`config.mk`:
```
export PLATFORM = ihp-sg13g2
export DESIGN_NAME = riscv_writeback
export DESIGN_NICKNAME = d
export VERILOG_FILES = /design/src/rtl/riscv_writeback.sv
export SDC_FILE = /design/constraint.sdc
export NUM_CORES = 1
export LEC_CHECK = 0
export BUFFER_PORTS_ARGS = -buffer_cell sg13g2_buf_2
export CAP_MARGIN = 20
export CORE_UTILIZATION = 40
export DETAILED_ROUTE_END_ITERATION = 7
export SLEW_MARGIN = 25
export SYNTH_ARGS = -nofsm -noshare
export SYNTH_HDL_FRONTEND = slang
export SYNTH_SLANG_ARGS = --single-unit
```
`constraint.sdc`:
```
create_clock -name clk -period 1.1 [get_ports clk]
set_input_delay 0.11 -clock clk [delete_from_list [all_inputs] [get_ports clk]]
set_output_delay 0.11 -clock clk [all_outputs]
set_load 0.05 [all_outputs]
```
`src/rtl/riscv_writeback.sv`:
```
// Register-file writeback arbiter: ALU results win, load results queue in a small FIFO,
// and a pending-load scoreboard reports busy operands. Optional macro: RISCV_WB_BYPASS_EN.
package riscv_wb_pkg;
  typedef enum logic {
    RF_WRITE_DISABLE = 1'b0,
    RF_WRITE         = 1'b1
  } rf_wen_t;
endpackage

module riscv_writeback
  import riscv_wb_pkg::*;
#(
  parameter int WORD_LENGTH = 32,
  parameter int ADDR_LENGTH = 5,
  parameter int NUM_REGS    = 32,
  parameter int LQ_DEPTH    = 2
) (
  input  logic                   clk,
  input  logic                   rst,
  input  logic                   alu_valid,
  input  logic [ADDR_LENGTH-1:0] alu_rd,
  input  logic [WORD_LENGTH-1:0] alu_data,
  input  logic                   lsu_valid,
  input  logic [ADDR_LENGTH-1:0] lsu_rd,
  input  logic [WORD_LENGTH-1:0] lsu_data,
  output logic                   lsu_ready,
  input  logic                   issue_valid,
  input  logic [ADDR_LENGTH-1:0] issue_rd,
  input  logic [ADDR_LENGTH-1:0] rs1_addr,
  input  logic [ADDR_LENGTH-1:0] rs2_addr,
  output logic                   rs1_busy,
  output logic                   rs2_busy,
  output rf_wen_t                rf_write_en,
  output logic [ADDR_LENGTH-1:0] rf_write_addr,
  output logic [WORD_LENGTH-1:0] rf_data
);

  localparam int PTR_W = $clog2(LQ_DEPTH);
  localparam int CNT_W = $clog2(LQ_DEPTH + 1);

  typedef struct packed {
    logic [ADDR_LENGTH-1:0] rd;
    logic [WORD_LENGTH-1:0] data;
  } lq_entry_t;

  lq_entry_t              lq_mem [LQ_DEPTH];
  lq_entry_t              head;
  logic [PTR_W-1:0]       wr_ptr;
  logic [PTR_W-1:0]       rd_ptr;
  logic [CNT_W-1:0]       count;
  logic [NUM_REGS-1:0]    pending;
  logic [NUM_REGS-1:0]    pending_next;

  logic                   push;
  logic                   pop;
  logic                   sel_valid;
  logic [ADDR_LENGTH-1:0] sel_rd;
  logic [WORD_LENGTH-1:0] sel_data;

  assign head      = lq_mem[rd_ptr];
  assign lsu_ready = (count != CNT_W'(LQ_DEPTH));
  assign push      = lsu_valid && lsu_ready;

  // ALU always wins; the queue head drains only in ALU-free cycles.
  // NOTE: every always_comb output gets a default first so no path can infer a latch.
  always_comb begin
    pop       = 1'b0;
    sel_valid = alu_valid;
    sel_rd    = alu_rd;
    sel_data  = alu_data;
    if (!alu_valid && count != '0) begin
      pop       = 1'b1;
      sel_valid = 1'b1;
      sel_rd    = head.rd;
      sel_data  = head.data;
    end
  end

  // Set is applied after clear so a same-cycle re-issue of the popped rd stays pending.
  always_comb begin
    pending_next = pending;
    if (pop) pending_next[head.rd] = 1'b0;
    if (issue_valid && issue_rd != '0) pending_next[issue_rd] = 1'b1;
    pending_next[0] = 1'b0;
  end

  always_comb begin
    rs1_busy = pending[rs1_addr];
    rs2_busy = pending[rs2_addr];
`ifdef RISCV_WB_BYPASS_EN
    // The selected write reaches the register file next cycle, so the operand is already safe.
    if (sel_valid && sel_rd == rs1_addr && rs1_addr != '0) rs1_busy = 1'b0;
    if (sel_valid && sel_rd == rs2_addr && rs2_addr != '0) rs2_busy = 1'b0;
`endif
  end

  // NOTE: sequential state uses non-blocking assignments so every register samples pre-edge values.
  always_ff @(posedge clk) begin
    if (rst) begin
      wr_ptr        <= '0;
      rd_ptr        <= '0;
      count         <= '0;
      pending       <= '0;
      rf_write_en   <= RF_WRITE_DISABLE;
      rf_write_addr <= '0;
      rf_data       <= '0;
    end else begin
      if (push) wr_ptr <= wr_ptr + PTR_W'(1);
      if (pop)  rd_ptr <= rd_ptr + PTR_W'(1);
      case ({push, pop})
        2'b10:   count <= count + CNT_W'(1);
        2'b01:   count <= count - CNT_W'(1);
        default: count <= count;
      endcase
      pending     <= pending_next;
      rf_write_en <= (sel_valid && sel_rd != '0) ? RF_WRITE : RF_WRITE_DISABLE;
      if (sel_valid) begin
        rf_write_addr <= sel_rd;
        rf_data       <= sel_data;
      end
    end
  end

  // NOTE: queue storage is not reset; the pointers and count alone define which entries are valid.
  always_ff @(posedge clk) begin
    if (push && !rst) lq_mem[wr_ptr] <= '{rd: lsu_rd, data: lsu_data};
  end

endmodule

```
`ihp-sg13g2_excerpts/config.mk`:
```
# Some lines of ihp-sg13g2/config.mk
# The design's config.mk overrides what is set with ?=.
export DONT_USE_CELLS += \
sg13g2_lgcp_1 \
sg13g2_sighold \
sg13g2_slgcp_1 \
sg13g2_dfrbp_2
export MIN_ROUTING_LAYER    ?= Metal2
export MAX_ROUTING_LAYER    ?= Metal5
```
`ihp-sg13g2_excerpts/tech.lef`:
```
# Some lines of ihp-sg13g2/lef/sg13g2_tech.lef
LAYER Metal1
  TYPE ROUTING ;
  DIRECTION HORIZONTAL ;
  PITCH 0.42 ;
  WIDTH 0.16 ;
END Metal1
LAYER Metal2
  TYPE ROUTING ;
  DIRECTION VERTICAL ;
  PITCH 0.48 ;
  WIDTH 0.20 ;
END Metal2
LAYER Metal3
  TYPE ROUTING ;
  DIRECTION HORIZONTAL ;
  PITCH 0.42 ;
  WIDTH 0.20 ;
END Metal3
LAYER Metal4
  TYPE ROUTING ;
  DIRECTION VERTICAL ;
  PITCH 0.48 ;
  WIDTH 0.20 ;
END Metal4
LAYER Metal5
  TYPE ROUTING ;
  DIRECTION HORIZONTAL ;
  PITCH 0.42 ;
  WIDTH 0.20 ;
END Metal5
# Some lines of ihp-sg13g2/lef/sg13g2_stdcell.lef
SITE CoreSite
  CLASS CORE ;
  SIZE 0.48 BY 3.78 ;
END CoreSite
```
`ihp-sg13g2_excerpts/setRC.tcl`:
```
# Some lines of ihp-sg13g2/setRC.tcl
# kohm/um and pF/um, for estimates until the routed wires are extracted.
set_layer_rc -layer Metal2 -resistance 2.53519E-03 -capacitance 1.69121E-04
set_layer_rc -layer Metal3 -resistance 1.54329E-03 -capacitance 1.82832E-04
set_layer_rc -layer Metal4 -resistance 6.31424E-04 -capacitance 1.66454E-04
set_layer_rc -layer Metal5 -resistance 6.84051E-04 -capacitance 8.57431E-05
set_wire_rc -signal -resistance 2.07259E-03 -capacitance 1.73072E-04
set_wire_rc -clock -resistance 2.48603E-03 -capacitance 1.44812E-04
```
`ihp-sg13g2_excerpts/cells.lib`:
```
/* Parts of the Liberty data used for synthesis and timing (excerpt, values as in the source). It
   holds, for a selection of cell families, the type with the most instances after synthesis of run
   1. Some cells of the worst setup path after synthesis of run 1 are included. Some of that path's
   arcs have their delay table, in full. Where several tables fit an arc's edges, the slowest sets
   its delay; tables that set no delay on this path are left out. Further tables are examples, with
   their first few index points only. Other cells, attributes and tables are omitted. */
/* ihp-sg13g2/lib/sg13g2_stdcell_typ_1p20V_25C.lib */
library (sg13g2_stdcell_typ_1p20V_25C) {
  delay_model : table_lookup;
  capacitive_load_unit (1,pf);
  leakage_power_unit : "1pW";
  time_unit : "1ns";
  voltage_unit : "1V";
  nom_temperature : 25;
  nom_voltage : 1.2;
  operating_conditions (sg13g2_stdcell_typ_1p20V_25C) {
    process : 1;
    temperature : 25;
    voltage : 1.2;
  }
  lu_table_template (TIMING_DELAY_7x7ds1) {
    variable_1 : input_net_transition;
    variable_2 : total_output_net_capacitance;
  }
  power_lut_template (passive_POWER_7x1ds1) {
    variable_1 : input_transition_time;
  }
  cell (sg13g2_dfrbpq_1) {
    area : 48.9888;
    cell_leakage_power : 510.516;
    pin (Q) {
      direction : "output";
      function : "IQ";
    }
    pin (CLK) {
      direction : "input";
      capacitance : 0.00276968;
      internal_power () {
        rise_power (passive_POWER_7x1ds1) {
          index_1 ("0.0186, 0.0966");
          values ( \
            "0.0110468, 0.0106605" \
          );
        }
      }
    }
    pin (D) {
      direction : "input";
      capacitance : 0.00141962;
    }
    pin (RESET_B) {
      direction : "input";
      capacitance : 0.00508666;
    }
    ff (IQ,IQN) {
      clear : "RESET_B'";
      clocked_on : "CLK";
      next_state : "D";
    }
  }
  cell (sg13g2_mux2_1) {
    area : 18.144;
    cell_leakage_power : 246.339;
    pin (X) {
      direction : "output";
      function : "(!S*A0)+(S*A1)";
    }
    pin (A0) {
      direction : "input";
      capacitance : 0.00278055;
    }
    pin (A1) {
      direction : "input";
      capacitance : 0.00288461;
    }
    pin (S) {
      direction : "input";
      capacitance : 0.00505031;
    }
  }
  cell (sg13g2_mux4_1) {
    area : 38.1024;
    pin (X) {
      direction : "output";
      function : "(A0*(!S0*!S1))+(A1*(S0*!S1))+(A2*(!S0*S1))+(A3*(S0*S1))";
      timing () {
        related_pin : "S0";
        timing_sense : negative_unate;
        timing_type : combinational;
        when : "(A2 * !A3 * S1)";
        cell_rise (TIMING_DELAY_7x7ds1) {
          index_1 ("0.0186, 0.0966, 0.174, 0.3294, 0.6408, 1.263, 2.5074");
          index_2 ("0.001, 0.0234, 0.039, 0.0648, 0.108, 0.18, 0.3");
          values ( \
            "0.175779, 0.256402, 0.301511, 0.373926, 0.494211, 0.694209, 1.02728", \
            "0.21308, 0.294029, 0.338883, 0.411314, 0.532334, 0.731548, 1.06431", \
            "0.238237, 0.318773, 0.363891, 0.436381, 0.556708, 0.756573, 1.09035", \
            "0.275811, 0.356416, 0.401294, 0.473722, 0.594029, 0.793962, 1.12679", \
            "0.329027, 0.40965, 0.454814, 0.527097, 0.647316, 0.847113, 1.1798", \
            "0.400326, 0.482234, 0.526959, 0.59931, 0.719753, 0.919616, 1.25221", \
            "0.490342, 0.573973, 0.618512, 0.691125, 0.811876, 1.01172, 1.34459" \
          );
        }
      }
    }
    pin (A0) {
      direction : "input";
      capacitance : 0.0027824;
    }
    pin (A1) {
      direction : "input";
      capacitance : 0.00275974;
    }
    pin (A2) {
      direction : "input";
      capacitance : 0.00278105;
    }
    pin (A3) {
      direction : "input";
      capacitance : 0.00284281;
    }
    pin (S0) {
      direction : "input";
      capacitance : 0.00824878;
    }
    pin (S1) {
      direction : "input";
      capacitance : 0.00501805;
    }
  }
  cell (sg13g2_nand2_1) {
    area : 7.2576;
    cell_leakage_power : 81.2456;
    pin (Y) {
      direction : "output";
      function : "!(A*B)";
    }
    pin (A) {
      direction : "input";
      capacitance : 0.00288593;
    }
    pin (B) {
      direction : "input";
      capacitance : 0.00297812;
    }
  }
  cell (sg13g2_o21ai_1) {
    area : 9.072;
    pin (Y) {
      direction : "output";
      function : "!((A1+A2)*B1)";
      timing () {
        related_pin : "B1";
        timing_sense : negative_unate;
        timing_type : combinational;
        when : "(!A1 * A2)";
        cell_fall (TIMING_DELAY_7x7ds1) {
          index_1 ("0.0186, 0.0966, 0.174, 0.3294, 0.6408, 1.263, 2.5074");
          index_2 ("0.001, 0.0234, 0.039, 0.0648, 0.108, 0.18, 0.3");
          values ( \
            "0.0305325, 0.125421, 0.189685, 0.295857, 0.473533, 0.769475, 1.2627", \
            "0.0513187, 0.164905, 0.230136, 0.336448, 0.514298, 0.81075, 1.30396", \
            "0.0623565, 0.198658, 0.268314, 0.376429, 0.554242, 0.850408, 1.34397", \
            "0.0764785, 0.250706, 0.332275, 0.450627, 0.633447, 0.929889, 1.42266", \
            "0.0946925, 0.325776, 0.429484, 0.57201, 0.778373, 1.08925, 1.58432", \
            "0.116567, 0.429012, 0.565673, 0.750947, 1.00547, 1.36629, 1.89842", \
            "0.139551, 0.558188, 0.747135, 0.995308, 1.33004, 1.78661, 2.42144" \
          );
        }
      }
    }
    pin (A1) {
      direction : "input";
      capacitance : 0.00337155;
    }
    pin (A2) {
      direction : "input";
      capacitance : 0.0033406;
    }
    pin (B1) {
      direction : "input";
      capacitance : 0.00320963;
    }
  }
}
```
# Use of the excerpt's cells after synthesis of run 1
# synth_cells_by_type
cell_type	count	area_um2
dfrbpq_1	148	7250.3
nand2_1	98	711.2
mux2_1	93	1687.4
o21ai_1	60	544.3
mux4_1	12	457.2
types not in the excerpt (29)	295	2951.6
total	706	13602.1

# Slew, load and delay along the worst setup path after synthesis of run 1
# OpenSTA, ideal clock, no wires.
# synth_launch
path_kind	input -> output
input_arrival_ns	0.1100
# synth_arcs
cell_type	arc	edge_in_out	input_slew_ns	load_pF	arc_delay_ns	out_arrival_ns
buf_2	A -> X	fall -> fall	0.0000	0.0471	0.1139	0.2239
mux4_1	S0 -> X	fall -> rise	0.0822	0.0030	0.2133	0.4373
nor3_1	C -> Y	rise -> fall	0.0363	0.0033	0.0348	0.4720
o21ai_1	A1 -> Y	fall -> rise	0.0496	0.0033	0.0944	0.5664
o21ai_1	B1 -> Y	rise -> fall	0.0717	0.0027	0.0530	0.6195
nor4_1	D -> Y	fall -> rise	0.0424	0.0500	0.6615	1.2810
# synth_capture
arrival_ns	1.2810
t_required_ns	0.9900
path_slack_ns	-0.2910

==> reports/results.ini, run 1 <==
[outcome]
run_status = finished with violations
violated_checks = max-fanout violations, negative setup slack

[worst_setup_path]
crit_chain = mux2_1, a22oi_1, o21ai_1, o21ai_1, nor4_2, buf_8
path_max_fanout = 3
worstSetupStartpointType = register
path_common_cell = sg13g2_o21ai_1
slowest_delay_ns = 0.19
slowest_stage = sg13g2_dfrbpq_2
setup.worst_path.class = reg -> out
critPathCaptureType = primary output
required_ns = 0.99
arrival_ns = 1.23

[power_and_ir_drop]
leakagePower_nw = 1034
ir_worst_vdd_mv = 18.48
power_density_normalized_to_cell_area_mw_per_mm2 = 906.2

[timing]
timing.final.crit_period_ns = 1.340
drv_fanout = 1
relSlewSlack_pct = 89.54
final_min_period_over_clock_period_pct = 121.8
timing_hold_violations_final = 0
final.setup.worst_slack_ns = -0.2402
number_of_endpoints_failing_setup_at_the_final_stage = 4
rsz_0062_raised_after_global_routing = yes
max_slew.worst_pin.slew_ns = 0.2623
fin_worst_skew_ns = 0.01637
slew_violations = 0
achievable-frequency_mhz = 746.2

[finish]
post_route_cells_drive_above_1_share_pct = 23.91
final_design_area_no_fill_mm2 = 0.01930
n_antenna_cell = 0
final_net_count = 1251
n_fill_cell = 1732
area.growth.synth_to_final_pct = 41.90
postLayoutCoreUtil_pct = 57.87

[die]
initial_util_pct = 40.78
die_area_mm2 = 0.04814
die_y_um = 219.4
number_of_placed_i_o_pins = 135
n_tap_cell = 0
placeable_core_region_mm2 = 0.03336
die_x_um = 219.4
fp-row-count = 48

[logic_synthesis]
postSynthAreaPerCell_um2 = 19.27
synthDistinctLibCells = 34
synthesis.area_mm2 = 0.01360
synthesis.instances = 706
ys_ff_latch = 148
synth_seq_area_share_pct = 53.30
yosysWarningCount = 1

[drt]
ant_nets = 0
dr_total_vias = 6234
wirelength_metal2_mm = 16.03
detail_route.drc_violations = 0
routed_via_density = 5.342
drt-pass1-iter-count = 4
drt_first_iter_violations = 337
route.final.wire_length_mm = 29.24
metal3_routed_wirelength_mm = 12.60
wl_per_cell_um = 25.06
metal4RoutedLength_um = 608

[run]
cap_viol_max_count = 0

[cts]
clockRootBuffer = sg13g2_buf_8
clkTransAtPathRegs_ns = 0.03
cts-root-to-sink-buffers = 3
tritoncts.num_buffers = 49
worst_skew_pair.late_latency_ns = 0.38
cts_tree = built
ctsHtreeMaxLevel = 5
clkSinkCount = 148

[placed_design]
placement.io_buffers = 134
gp_congestion = 0.5446
detailed_place_hpwl_mm = 21.89
dpl_cell_area_mm2 = 0.01612

[grt]
grtUsageTotal_pct = 8.198
grt_max_degree = 17
first_global_vias = 6617
initial_antenna_violation_count = 0
globalRouteOverflowTotal = 0
grt_pass1_wl_mm = 45.37

[min_path]
class_of_the_most_critical_hold_timing_path = in -> reg

==> worst paths after layout <==
check                                       from          endpoint  slack, ns  depth (start not counted)
worst max-delay path                  pending[5]          rs1_busy      -0.24                          6
worst min-delay path                alu_data[30]       rf_data[30]       0.04                          4
worst max register to register          register        pending[4]      -0.03                          7
worst min register to register  rf_write_addr[4]  rf_write_addr[4]       0.30                          2
==> synthesized netlist by cell type, drive strengths merged <==
library cell | n | area (µm²)
nand3 | 6 | 54.43
a21o | 3 | 38.10
and2 | 1 | 9.072
nor4 | 3 | 32.66
buf | 55 | 665.9
a22oi | 11 | 119.3
xnor2 | 1 | 14.52
xor2 | 1 | 14.52
or3 | 2 | 25.40
nand4 | 2 | 21.77
inv | 16 | 87.09
or4 | 2 | 29.03
nor2b | 21 | 190.5
tiehi | 1 | 7.258
dfrbpq | 148 | 7250
mux4 | 12 | 457.2
a221oi | 13 | 188.7
nor3 | 14 | 148.8
mux2 | 97 | 1767
nand2b | 20 | 186.9
o21ai | 60 | 544.3
nor2 | 30 | 221.4
a21oi | 85 | 771.1
and3 | 1 | 12.70
nand2 | 101 | 743.9
==> cell type report <==
cell class / instances / area [µm²] / share of cell area (%)
clock inverters: 12 / 65.32 / 0.3384
repair buffers: 308 / 3593 / 18.61
multi-input cells: 486 / 5714 / 29.60
inverters: 16 / 87.09 / 0.4512
tie cells: 148 / 1074 / 5.565
flip-flops and latches: 148 / 7265 / 37.64
clock buffers: 49 / 1504 / 7.793
==> registers in the layout, indices dropped and copies added (netlist names), named ones only <==
signal / cells
count: 2
lq_mem: 74
pending: 31
rd_ptr: 1
rf_data: 32
rf_write_addr: 5
rf_write_en: 1
wr_ptr: 1
==> stage by stage <==
step / power, W / hold slack (ns) / setup slack, ns / instances / TNS [ns]
floorplan: 0.01030 / 0.2199 / -0.01338 / 853 / -0.01621
finish: 0.01749 / 0.03909 / -0.2402 / 1167 / -0.5026
CTS: 0.01743 / 0.002258 / -0.2674 / 1155 / -0.5154
global placement: 0.01094 / 0.2818 / -0.02309 / 1021 / -0.1757
global route: 0.01815 / 0.003477 / -0.3679 / 1167 / -1.326
detailed placement: 0.01097 / 0.2876 / -0.06165 / 1021 / -0.8184
==> where the power goes <==
| group | switching [W] | internal [W] |
|---|---|---|
| combinational | 0.00113 | 0.00133 |
| sequential | 0.000337 | 0.00846 |
| clock | 0.00190 | 0.00434 |
==> layer usage <==
metal / track usage [%] / part of all wire (%) / vias to the layer above
Metal4: 0 / 2.1 / 0
Metal2: 20.73 / 55 / 2768
Metal5: 0 / 0 / -
Metal1: - / - / 3381
Metal3: 12.88 / 43 / 85
==> timing repair <==
action / in CTS / in global routing
endpoints found under the setup margin: 42 / 75
endpoints found under the hold margin: 108 / 3
hold buffers: 69 / 1
pin swaps: 4 / 37
resized for setup: 15 / 51
setup buffers: 4 / 13
==> layout by cell type (no fill, tap or decap), types with 17 or more instances in the layout <==
cell | synthesis | routed
sg13g2_a21oi_1 | 85 | 77
sg13g2_buf_2 | 16 | 153
sg13g2_nor2_1 | 29 | 27
sg13g2_mux2_1 | 93 | 93
sg13g2_dlygate4sd3_1 | 0 | 70
sg13g2_nand2b_1 | 19 | 19
sg13g2_buf_16 | 1 | 17
sg13g2_buf_8 | 10 | 53
sg13g2_tiehi | 1 | 148
sg13g2_nand2_1 | 98 | 92
sg13g2_o21ai_1 | 60 | 60
sg13g2_buf_1 | 23 | 53
sg13g2_dfrbpq_1 | 148 | 140
sg13g2_inv_1 | 16 | 28
==> critical path, delay by kind of cell (launching register included) <==
| kind | cells | cell delay, ns |
|---|---|---|
| multiplexers | 1 | 0.10 |
| AND/OR/NAND/NOR | 1 | 0.13 |
| flip-flops | 1 | 0.19 |
| AO/OA/AOI/OAI | 3 | 0.30 |
| buffers and inverters | 1 | 0.13 |
==> cells by family after synthesis <==
logic type,Yosys count,share of synthesized area (%)
AND/OR/NAND/NOR,203,12.33
AO/OA/AOI/OAI,172,12.22
flip-flops,148,53.30
multiplexers,109,16.35
buffers and inverters,71,5.536
XOR/XNOR,2,0.2134
other,1,0.05336
Power figures use the tool's default switching activity.
==> run 2: changes to the inputs <==
--- a/config.mk
+++ b/config.mk
@@ -7,8 +7,9 @@
 export LEC_CHECK = 0
 export BUFFER_PORTS_ARGS = -buffer_cell sg13g2_buf_2
 export CAP_MARGIN = 20
-export CORE_UTILIZATION = 40
+export CORE_UTILIZATION = 48
 export DETAILED_ROUTE_END_ITERATION = 7
+export PLACE_DENSITY = 0.74
 export SLEW_MARGIN = 25
 export SYNTH_ARGS = -nofsm -noshare
 export SYNTH_HDL_FRONTEND = slang
==> run 2 against run 1 <==
Effect of this change: the flow still finishes with violations (max-fanout violations, negative setup slack); critical path depth unchanged; clock skew is 0.0017 ns higher; die area fell by 14%; worst setup slack better by 0.0073 ns; global-route usage is 1.3 points higher; clock power barely moved; clock-buffer cell count did not move; first-iteration DRC count is 2.7% higher; combinational power down 2%; cell count fell by 0.60%; design area shrank 0.73%; wire length rose by 0.42%; critical path type unchanged; critical endpoint unchanged.
==> reports/results.ini, run 2 (same netlist as run 1, synthesis figures left out) <==
[finish]
n_antenna_cell = 0  ; unchanged
reg.largest.list = lq_mem (74), rf_data (32), pending (31)
largest_reg_flops = 74  ; unchanged
n_fill_cell = 1248  ; -28%
post_route_cells_drive_above_1_share_pct = 25.09  ; +1.2 points
postLayoutCoreUtil_pct = 68.57  ; +11 points
layout.cells.most_common = sg13g2_buf_2
mostFrequentLayoutCells = 151 x sg13g2_buf_2, 148 x sg13g2_tiehi, 126 x sg13g2_dfrbpq_1, 93 x sg13g2_mux2_1, 93 x sg13g2_nand2_1
instances_no_fill = 1160  ; -0.60%
area.growth.synth_to_final_pct = 40.86
top_register = lq_mem
final_net_count = 1244  ; -0.56%

[worst_setup_path]
critPathCaptureType = primary output
slowest_stage = sg13g2_dfrbpq_2
worstSetupStartpointType = register
cp-startpoint = pending[14]
path_max_fanout = 3  ; unchanged
required_ns = 0.99  ; about the same
path_common_cell = sg13g2_o21ai_1
slowest_delay_ns = 0.20  ; about the same
arrival_ns = 1.22  ; about the same
crit_path_max_delay_family = flip-flops
setup.worst_path.class = reg -> out
crit_chain = mux4_1, nor3_1, o21ai_1, o21ai_1, nor4_2, buf_8
worstPathBufferInverterCount = 1  ; unchanged

[cts]
clkSinkCount = 148  ; unchanged
ctsHtreeMaxLevel = 5  ; unchanged
clockRootBuffer = sg13g2_buf_8
cts_tree = built
cts-root-to-sink-buffers = 3  ; unchanged
clkTransAtPathRegs_ns = 0.02  ; about the same
worst_skew_pair.late_latency_ns = 0.38  ; about the same
tritoncts.num_buffers = 49  ; unchanged

[drt]
metal3_routed_wirelength_mm = 12.58  ; -0.19%
metal4RoutedLength_um = 655  ; +7.7%
drt-pass1-iter-count = 4  ; unchanged
dr_total_vias = 6343  ; +1.7%
wl_per_cell_um = 25.31  ; +1.0%
detail_route.drc_violations = 0  ; unchanged
ant_nets = 0  ; unchanged
route.final.wire_length_mm = 29.36  ; +0.42%
routed_via_density = 5.468  ; +2.4%
drt_first_iter_violations = 346  ; +2.7%
wirelength_metal2_mm = 16.13  ; +0.63%

[die]
initial_util_pct = 48.68  ; +7.9 points
die_area_mm2 = 0.04135  ; -14%
n_tap_cell = 0  ; unchanged
die_y_um = 203.3  ; -7.3%
number_of_placed_i_o_pins = 135  ; unchanged
die_x_um = 203.3  ; -7.3%
placeable_core_region_mm2 = 0.02794  ; -16%
fp-row-count = 44  ; -8.3%

[grt]
first_global_vias = 6593  ; -0.36%
grtUsageTotal_pct = 9.449  ; +1.3 points
grt_pass1_wl_mm = 44.80  ; -1.3%
initial_antenna_violation_count = 0  ; unchanged
grt_max_degree = 17  ; unchanged
globalRouteOverflowTotal = 0  ; unchanged

[timing]
rsz_0062_raised_after_global_routing = yes
fin_worst_skew_ns = 0.01808  ; +0.001719 ns
achievable-frequency_mhz = 750.3  ; +0.55%
relSlewSlack_pct = 87.85  ; -1.7 points
max_slew.worst_pin.slew_ns = 0.3047  ; +0.04242 ns
final.setup.worst_slack_ns = -0.2328  ; +0.007347 ns
slew_violations = 0  ; unchanged
drv_fanout = 1  ; unchanged
number_of_endpoints_failing_setup_at_the_final_stage = 5  ; +1
final_min_period_over_clock_period_pct = 121.2  ; -0.67 points
timing_hold_violations_final = 0  ; unchanged
holdWs_ns = 0.008954  ; -0.03014 ns
total_neg_setup_slack_ns = -0.4754  ; +0.02725 ns
timing.final.crit_period_ns = 1.333  ; -0.007347 ns

[outcome]
run_status = finished with violations
violated_checks = max-fanout violations, negative setup slack

[placed_design]
gp_congestion = 0.5506  ; +1.1%
placement.io_buffers = 134  ; unchanged
detailed_place_hpwl_mm = 21.48  ; -1.9%
numPlacedInstances = 1031  ; +0.98%

[min_path]
class_of_the_most_critical_hold_timing_path = in -> reg
hp-start = alu_rd[4]

[power_and_ir_drop]
leakagePower_nw = 713.3  ; -31%
ir_worst_vdd_mv = 16.44  ; -11%
power_density_normalized_to_cell_area_mw_per_mm2 = 911.5  ; +0.58%
design_power_total_w = 0.01746  ; -0.16%

[run]
cap_viol_max_count = 0  ; unchanged

-- run 2: cell count changes in the layout (fill, tap and decap cells not counted), moves of 2 or more --
cell                  delta
sg13g2_dlygate4sd3_1     -7
sg13g2_dfrbpq_1         -14
sg13g2_buf_8             -3
sg13g2_buf_4             +8
sg13g2_a21oi_1           +4
sg13g2_a21oi_2           -4
sg13g2_buf_2             -2
sg13g2_dfrbpq_2         +14
sg13g2_buf_1             -2
-- run 2: worst paths after layout --
check	to	slack, ns	depth (start not counted)
min	rf_write_en	0.009	3
max reg2reg	pending[1]	-0.03	8
max	rs1_busy	-0.23	6
min reg2reg	rf_write_addr[0]	0.29	2
-- run 2: cell type report --
cell class              count  area [µm²]  area share [%]
clock buffers              49        1504           7.850
inverters                  16       87.09          0.4545
clock inverters            12       65.32          0.3409
repair buffers            301        3446           17.98
multi-input cells         486        5694           29.72
flip-flops and latches    148        7290           38.05
tie cells                 148        1074           5.606
-- run 2: routing by layer --
| layer | global-route usage [%] | share of wire [%] | up-vias |
|---|---|---|---|
| Metal1 | - | - | 3356 |
| Metal4 | 0.02153 | 2.2 | 0 |
| Metal2 | 24.54 | 55 | 2873 |
| Metal3 | 14.36 | 43 | 114 |
| Metal5 | 0 | 0 | - |
-- run 2: tightest hold or removal path, cell delays in order --
cell           delay [ns]
sg13g2_buf_2         0.06
sg13g2_nor3_1        0.05
sg13g2_nor4_2        0.08
-- run 2: repair_timing --
item | in CTS | in global routing
pin swaps | 7 | 52
endpoints found under the hold margin | 100 | 0
setup endpoints to repair | 18 | 124
setup buffers | 4 | 2
gates resized for setup | 27 | 45
hold buffers | 63 | 0
-- run 2: report_power, final --
group | total [W] | internal [W] | switching [W]
clock network | 0.00624 | 0.00434 | 0.00190
registers | 0.00880 | 0.00846 | 0.000339
logic | 0.00242 | 0.00130 | 0.00112
total | 0.0175 | 0.0141 | 0.00335
-- run 2: metrics by stage --
stage               worst slack (ns)  cell area, µm²
finish                       -0.2328           19160
global route                 -0.3245           19160
CTS                          -0.2483           18950
detailed placement          -0.02940           16240
global placement            -0.02099           16240
floorplan                   -0.01338           14720
==> run 3: changes to the inputs <==
--- a/config.mk
+++ b/config.mk
@@ -7,9 +7,11 @@
 export LEC_CHECK = 0
 export BUFFER_PORTS_ARGS = -buffer_cell sg13g2_buf_2
 export CAP_MARGIN = 20
-export CORE_UTILIZATION = 48
+export CELL_PAD_IN_SITES_DETAIL_PLACEMENT = 1
+export CELL_PAD_IN_SITES_GLOBAL_PLACEMENT = 1
+export CORE_UTILIZATION = 42
 export DETAILED_ROUTE_END_ITERATION = 7
-export PLACE_DENSITY = 0.74
+export PLACE_DENSITY_LB_ADDON = 0.1
 export SLEW_MARGIN = 25
 export SYNTH_ARGS = -nofsm -noshare
 export SYNTH_HDL_FRONTEND = slang
==> run 3 against run 2 <==
Effect of this change: the run still ends with max-fanout violations, negative setup slack unresolved; sequential power barely moved; utilization fell by 8.5 points; power rose by 0.70%; design area barely moved; global-route usage rose by 0.24 points; worst setup slack got worse by 0.0090 ns; first-iteration DRC count fell by 17%; wire length rose by 14%; sequential share of layout area fell by 0.054 points; critical endpoint unchanged.
==> reports/results.ini, run 3 (same netlist as run 1, synthesis figures left out) <==
[drt]
metal3_routed_wirelength_mm = 13.57  ; +7.9%
wl_per_cell_um = 28.72  ; +13%
wirelength_metal2_mm = 19.28  ; +20%
ant_nets = 0  ; unchanged
drt_first_iter_violations = 287  ; -17%
route.final.wire_length_mm = 33.37  ; +14%
routed_via_density = 5.483  ; +0.27%
metal4RoutedLength_um = 510  ; -22%
detail_route.drc_violations = 0  ; unchanged
dr_total_vias = 6371  ; +0.44%
drt-pass1-iter-count = 4  ; unchanged

[cts]
clkTransAtPathRegs_ns = 0.03  ; about the same
tritoncts.num_buffers = 49  ; unchanged
clockRootBuffer = sg13g2_buf_8
ctsHtreeMaxLevel = 5  ; unchanged
worst_skew_pair.late_latency_ns = 0.37  ; about the same
cts_tree = built
clkSinkCount = 148  ; unchanged
cts-root-to-sink-buffers = 3  ; unchanged

[timing]
relSlewSlack_pct = 85.64  ; -2.2 points
achievable-frequency_mhz = 745.3  ; -0.67%
fin_worst_skew_ns = 0.004696  ; -0.01339 ns
number_of_endpoints_failing_setup_at_the_final_stage = 3  ; -2
drv_fanout = 1  ; unchanged
final.setup.worst_slack_ns = -0.2418  ; -0.009010 ns
final_min_period_over_clock_period_pct = 122.0  ; +0.82 points
timing_hold_violations_final = 0  ; unchanged
rsz_0062_raised_after_global_routing = yes
timing.final.crit_period_ns = 1.342  ; +0.009010 ns
max_slew.worst_pin.slew_ns = 0.3600  ; +0.05527 ns
slew_violations = 0  ; unchanged

[power_and_ir_drop]
design_power_total_w = 0.01759  ; +0.70%
leakagePower_nw = 830.0  ; +16%
power_density_normalized_to_cell_area_mw_per_mm2 = 917.6  ; +0.68%
ir_worst_vdd_mv = 15.38  ; -6.5%

[die]
die_x_um = 215.0  ; +5.7%
initial_util_pct = 42.65  ; -6.0 points
die_y_um = 215.0  ; +5.7%
placeable_core_region_mm2 = 0.03189  ; +14%
n_tap_cell = 0  ; unchanged
fp-row-count = 47  ; +6.8%
number_of_placed_i_o_pins = 135  ; unchanged
die_area_mm2 = 0.04621  ; +12%

[worst_setup_path]
setup.worst_path.class = reg -> out
crit_chain = mux4_1, or4_1, o21ai_1, nor4_2, buf_8
worstPathBufferInverterCount = 1  ; unchanged
timing.rr.end = pending[28]
path_max_fanout = 3  ; unchanged
arrival_ns = 1.23  ; about the same
slowest_stage = sg13g2_dfrbpq_1
worstSetupEndpoint = rs1_busy
path_depth = 5  ; -1
worst-r2r-setup-slack_ns = 0  ; +0.03 ns
register_to_register_path_depth = 6  ; -2
cp-startpoint = pending[18]
critPathCaptureType = primary output
required_ns = 0.99  ; about the same
worstSetupStartpointType = register
slowest_delay_ns = 0.22  ; +0.02 ns
crit_path_max_delay_family = simple AND/OR/NAND/NOR gates

[placed_design]
dpl_cell_area_mm2 = 0.01628  ; +0.22%
placement.io_buffers = 134  ; unchanged
detailed_place_hpwl_mm = 24.94  ; +16%
gp_congestion = 0.5355  ; -2.7%
numPlacedInstances = 1028  ; -0.29%

[grt]
gr-usage-metal3_pct = 14.42  ; +0.063 points
initial_antenna_violation_count = 0  ; unchanged
global_route.peak_usage_layer = Metal2
groute.layer.metal4.usage_pct = 0  ; -0.022 points
grt_util_metal2_pct = 25.47  ; +0.93 points
grtUsageTotal_pct = 9.690  ; +0.24 points
grt_max_degree = 17  ; unchanged
grt_pass1_wl_mm = 51.31  ; +15%
first_global_vias = 7076  ; +7.3%
globalRouteOverflowTotal = 0  ; unchanged

[finish]
final_design_area_no_fill_mm2 = 0.01916  ; about the same
final_net_count = 1246  ; +0.16%
reg.largest.list = lq_mem (74), rf_data (32), pending (31)
layout.cells.most_common = sg13g2_tiehi
area.growth.synth_to_final_pct = 40.88  ; about the same
largest_reg_flops = 74  ; unchanged
multiInputGateArea_mm2 = 0.005674  ; -0.35%
mostFrequentLayoutCells = 148 x sg13g2_tiehi, 144 x sg13g2_buf_2, 131 x sg13g2_dfrbpq_1, 93 x sg13g2_mux2_1, 93 x sg13g2_nand2_1
n_fill_cell = 2021  ; +62%
postLayoutCoreUtil_pct = 60.09  ; -8.5 points
n_antenna_cell = 0  ; unchanged
instances_no_fill = 1162  ; +0.17%
post_route_cells_drive_above_1_share_pct = 24.18  ; -0.90 points
layout.area.seq_mm2 = 0.007281  ; -0.12%
top_register = lq_mem

[run]
cap_viol_max_count = 0  ; unchanged

[min_path]
class_of_the_most_critical_hold_timing_path = in -> reg

[outcome]
violated_checks = max-fanout violations, negative setup slack
run_status = finished with violations

-- run 3: changes by cell type in the layout (fill, tap and decap cells not counted), sizes merged --
cell / delta
dlygate4sd3: -7
buf: +9
-- run 3: per-stage QoR --
stage / TNS (ns) / hold WS (ns) / setup WS, ns
4_1_cts: -0.5488 / 0.003787 / -0.2812
3_5_place_dp: -0.8721 / 0.2921 / -0.07373
5_1_grt: -1.362 / 0.009198 / -0.3404
2_1_floorplan: -0.01621 / 0.2199 / -0.01338
3_3_place_gp: 0 / 0.2839 / 0.001983
6_report: -0.4827 / 0.02438 / -0.2418
-- run 3: repair_timing --
item / CTS / global route
gates resized for setup: 27 / 35
setup endpoints to repair: 44 / 97
endpoints found under the hold margin: 93 / 0
pin swaps: 4 / 46
setup buffers: 4 / 13
hold buffers: 56 / 0
-- run 3: worst min path at each step --
| stage | start | end | slack (ns) | cells after the start |
|---|---|---|---|---|
| floorplan | alu_data[10] | rf_data[10] | 0.22 | 2 |
| global placement | rf_write_addr[0] | rf_write_addr[0] | 0.28 | 2 |
| detailed placement | alu_data[17] | rf_data[17] | 0.29 | 3 |
| CTS | alu_data[24] | rf_data[24] | 0.004 | 5 |
| global route | alu_data[24] | rf_data[24] | 0.009 | 5 |
| finish | alu_data[24] | rf_data[24] | 0.02 | 5 |
-- run 3: where the power goes --
part	internal (W)	switching (W)	total [W]
Combinational	0.00132	0.00118	0.00250
Clock	0.00434	0.00193	0.00627
Sequential	0.00846	0.000354	0.00881
-- run 3: layer usage --
metal	share of wire [%]	up-vias
Metal5	0	-
Metal4	1.5	0
Metal3	41	75
Metal2	58	2928
Metal1	-	3368
-- run 3: layout make-up --
type / count / share of cell area, %
clock buffer: 49 / 7.849
tie: 148 / 5.605
clock inverter: 12 / 0.3408
timing repair buffer: 303 / 18.15
sequential: 148 / 37.99
inverter: 16 / 0.4545
multi-input combinational: 486 / 29.61
-- run 3: tightest hold or removal path, cell delays in order --
cell,delay [ns]
sg13g2_buf_2,0.06
sg13g2_nand2_1,0.04
sg13g2_o21ai_1,0.05
sg13g2_nand2_1,0.04
sg13g2_a21oi_1,0.06
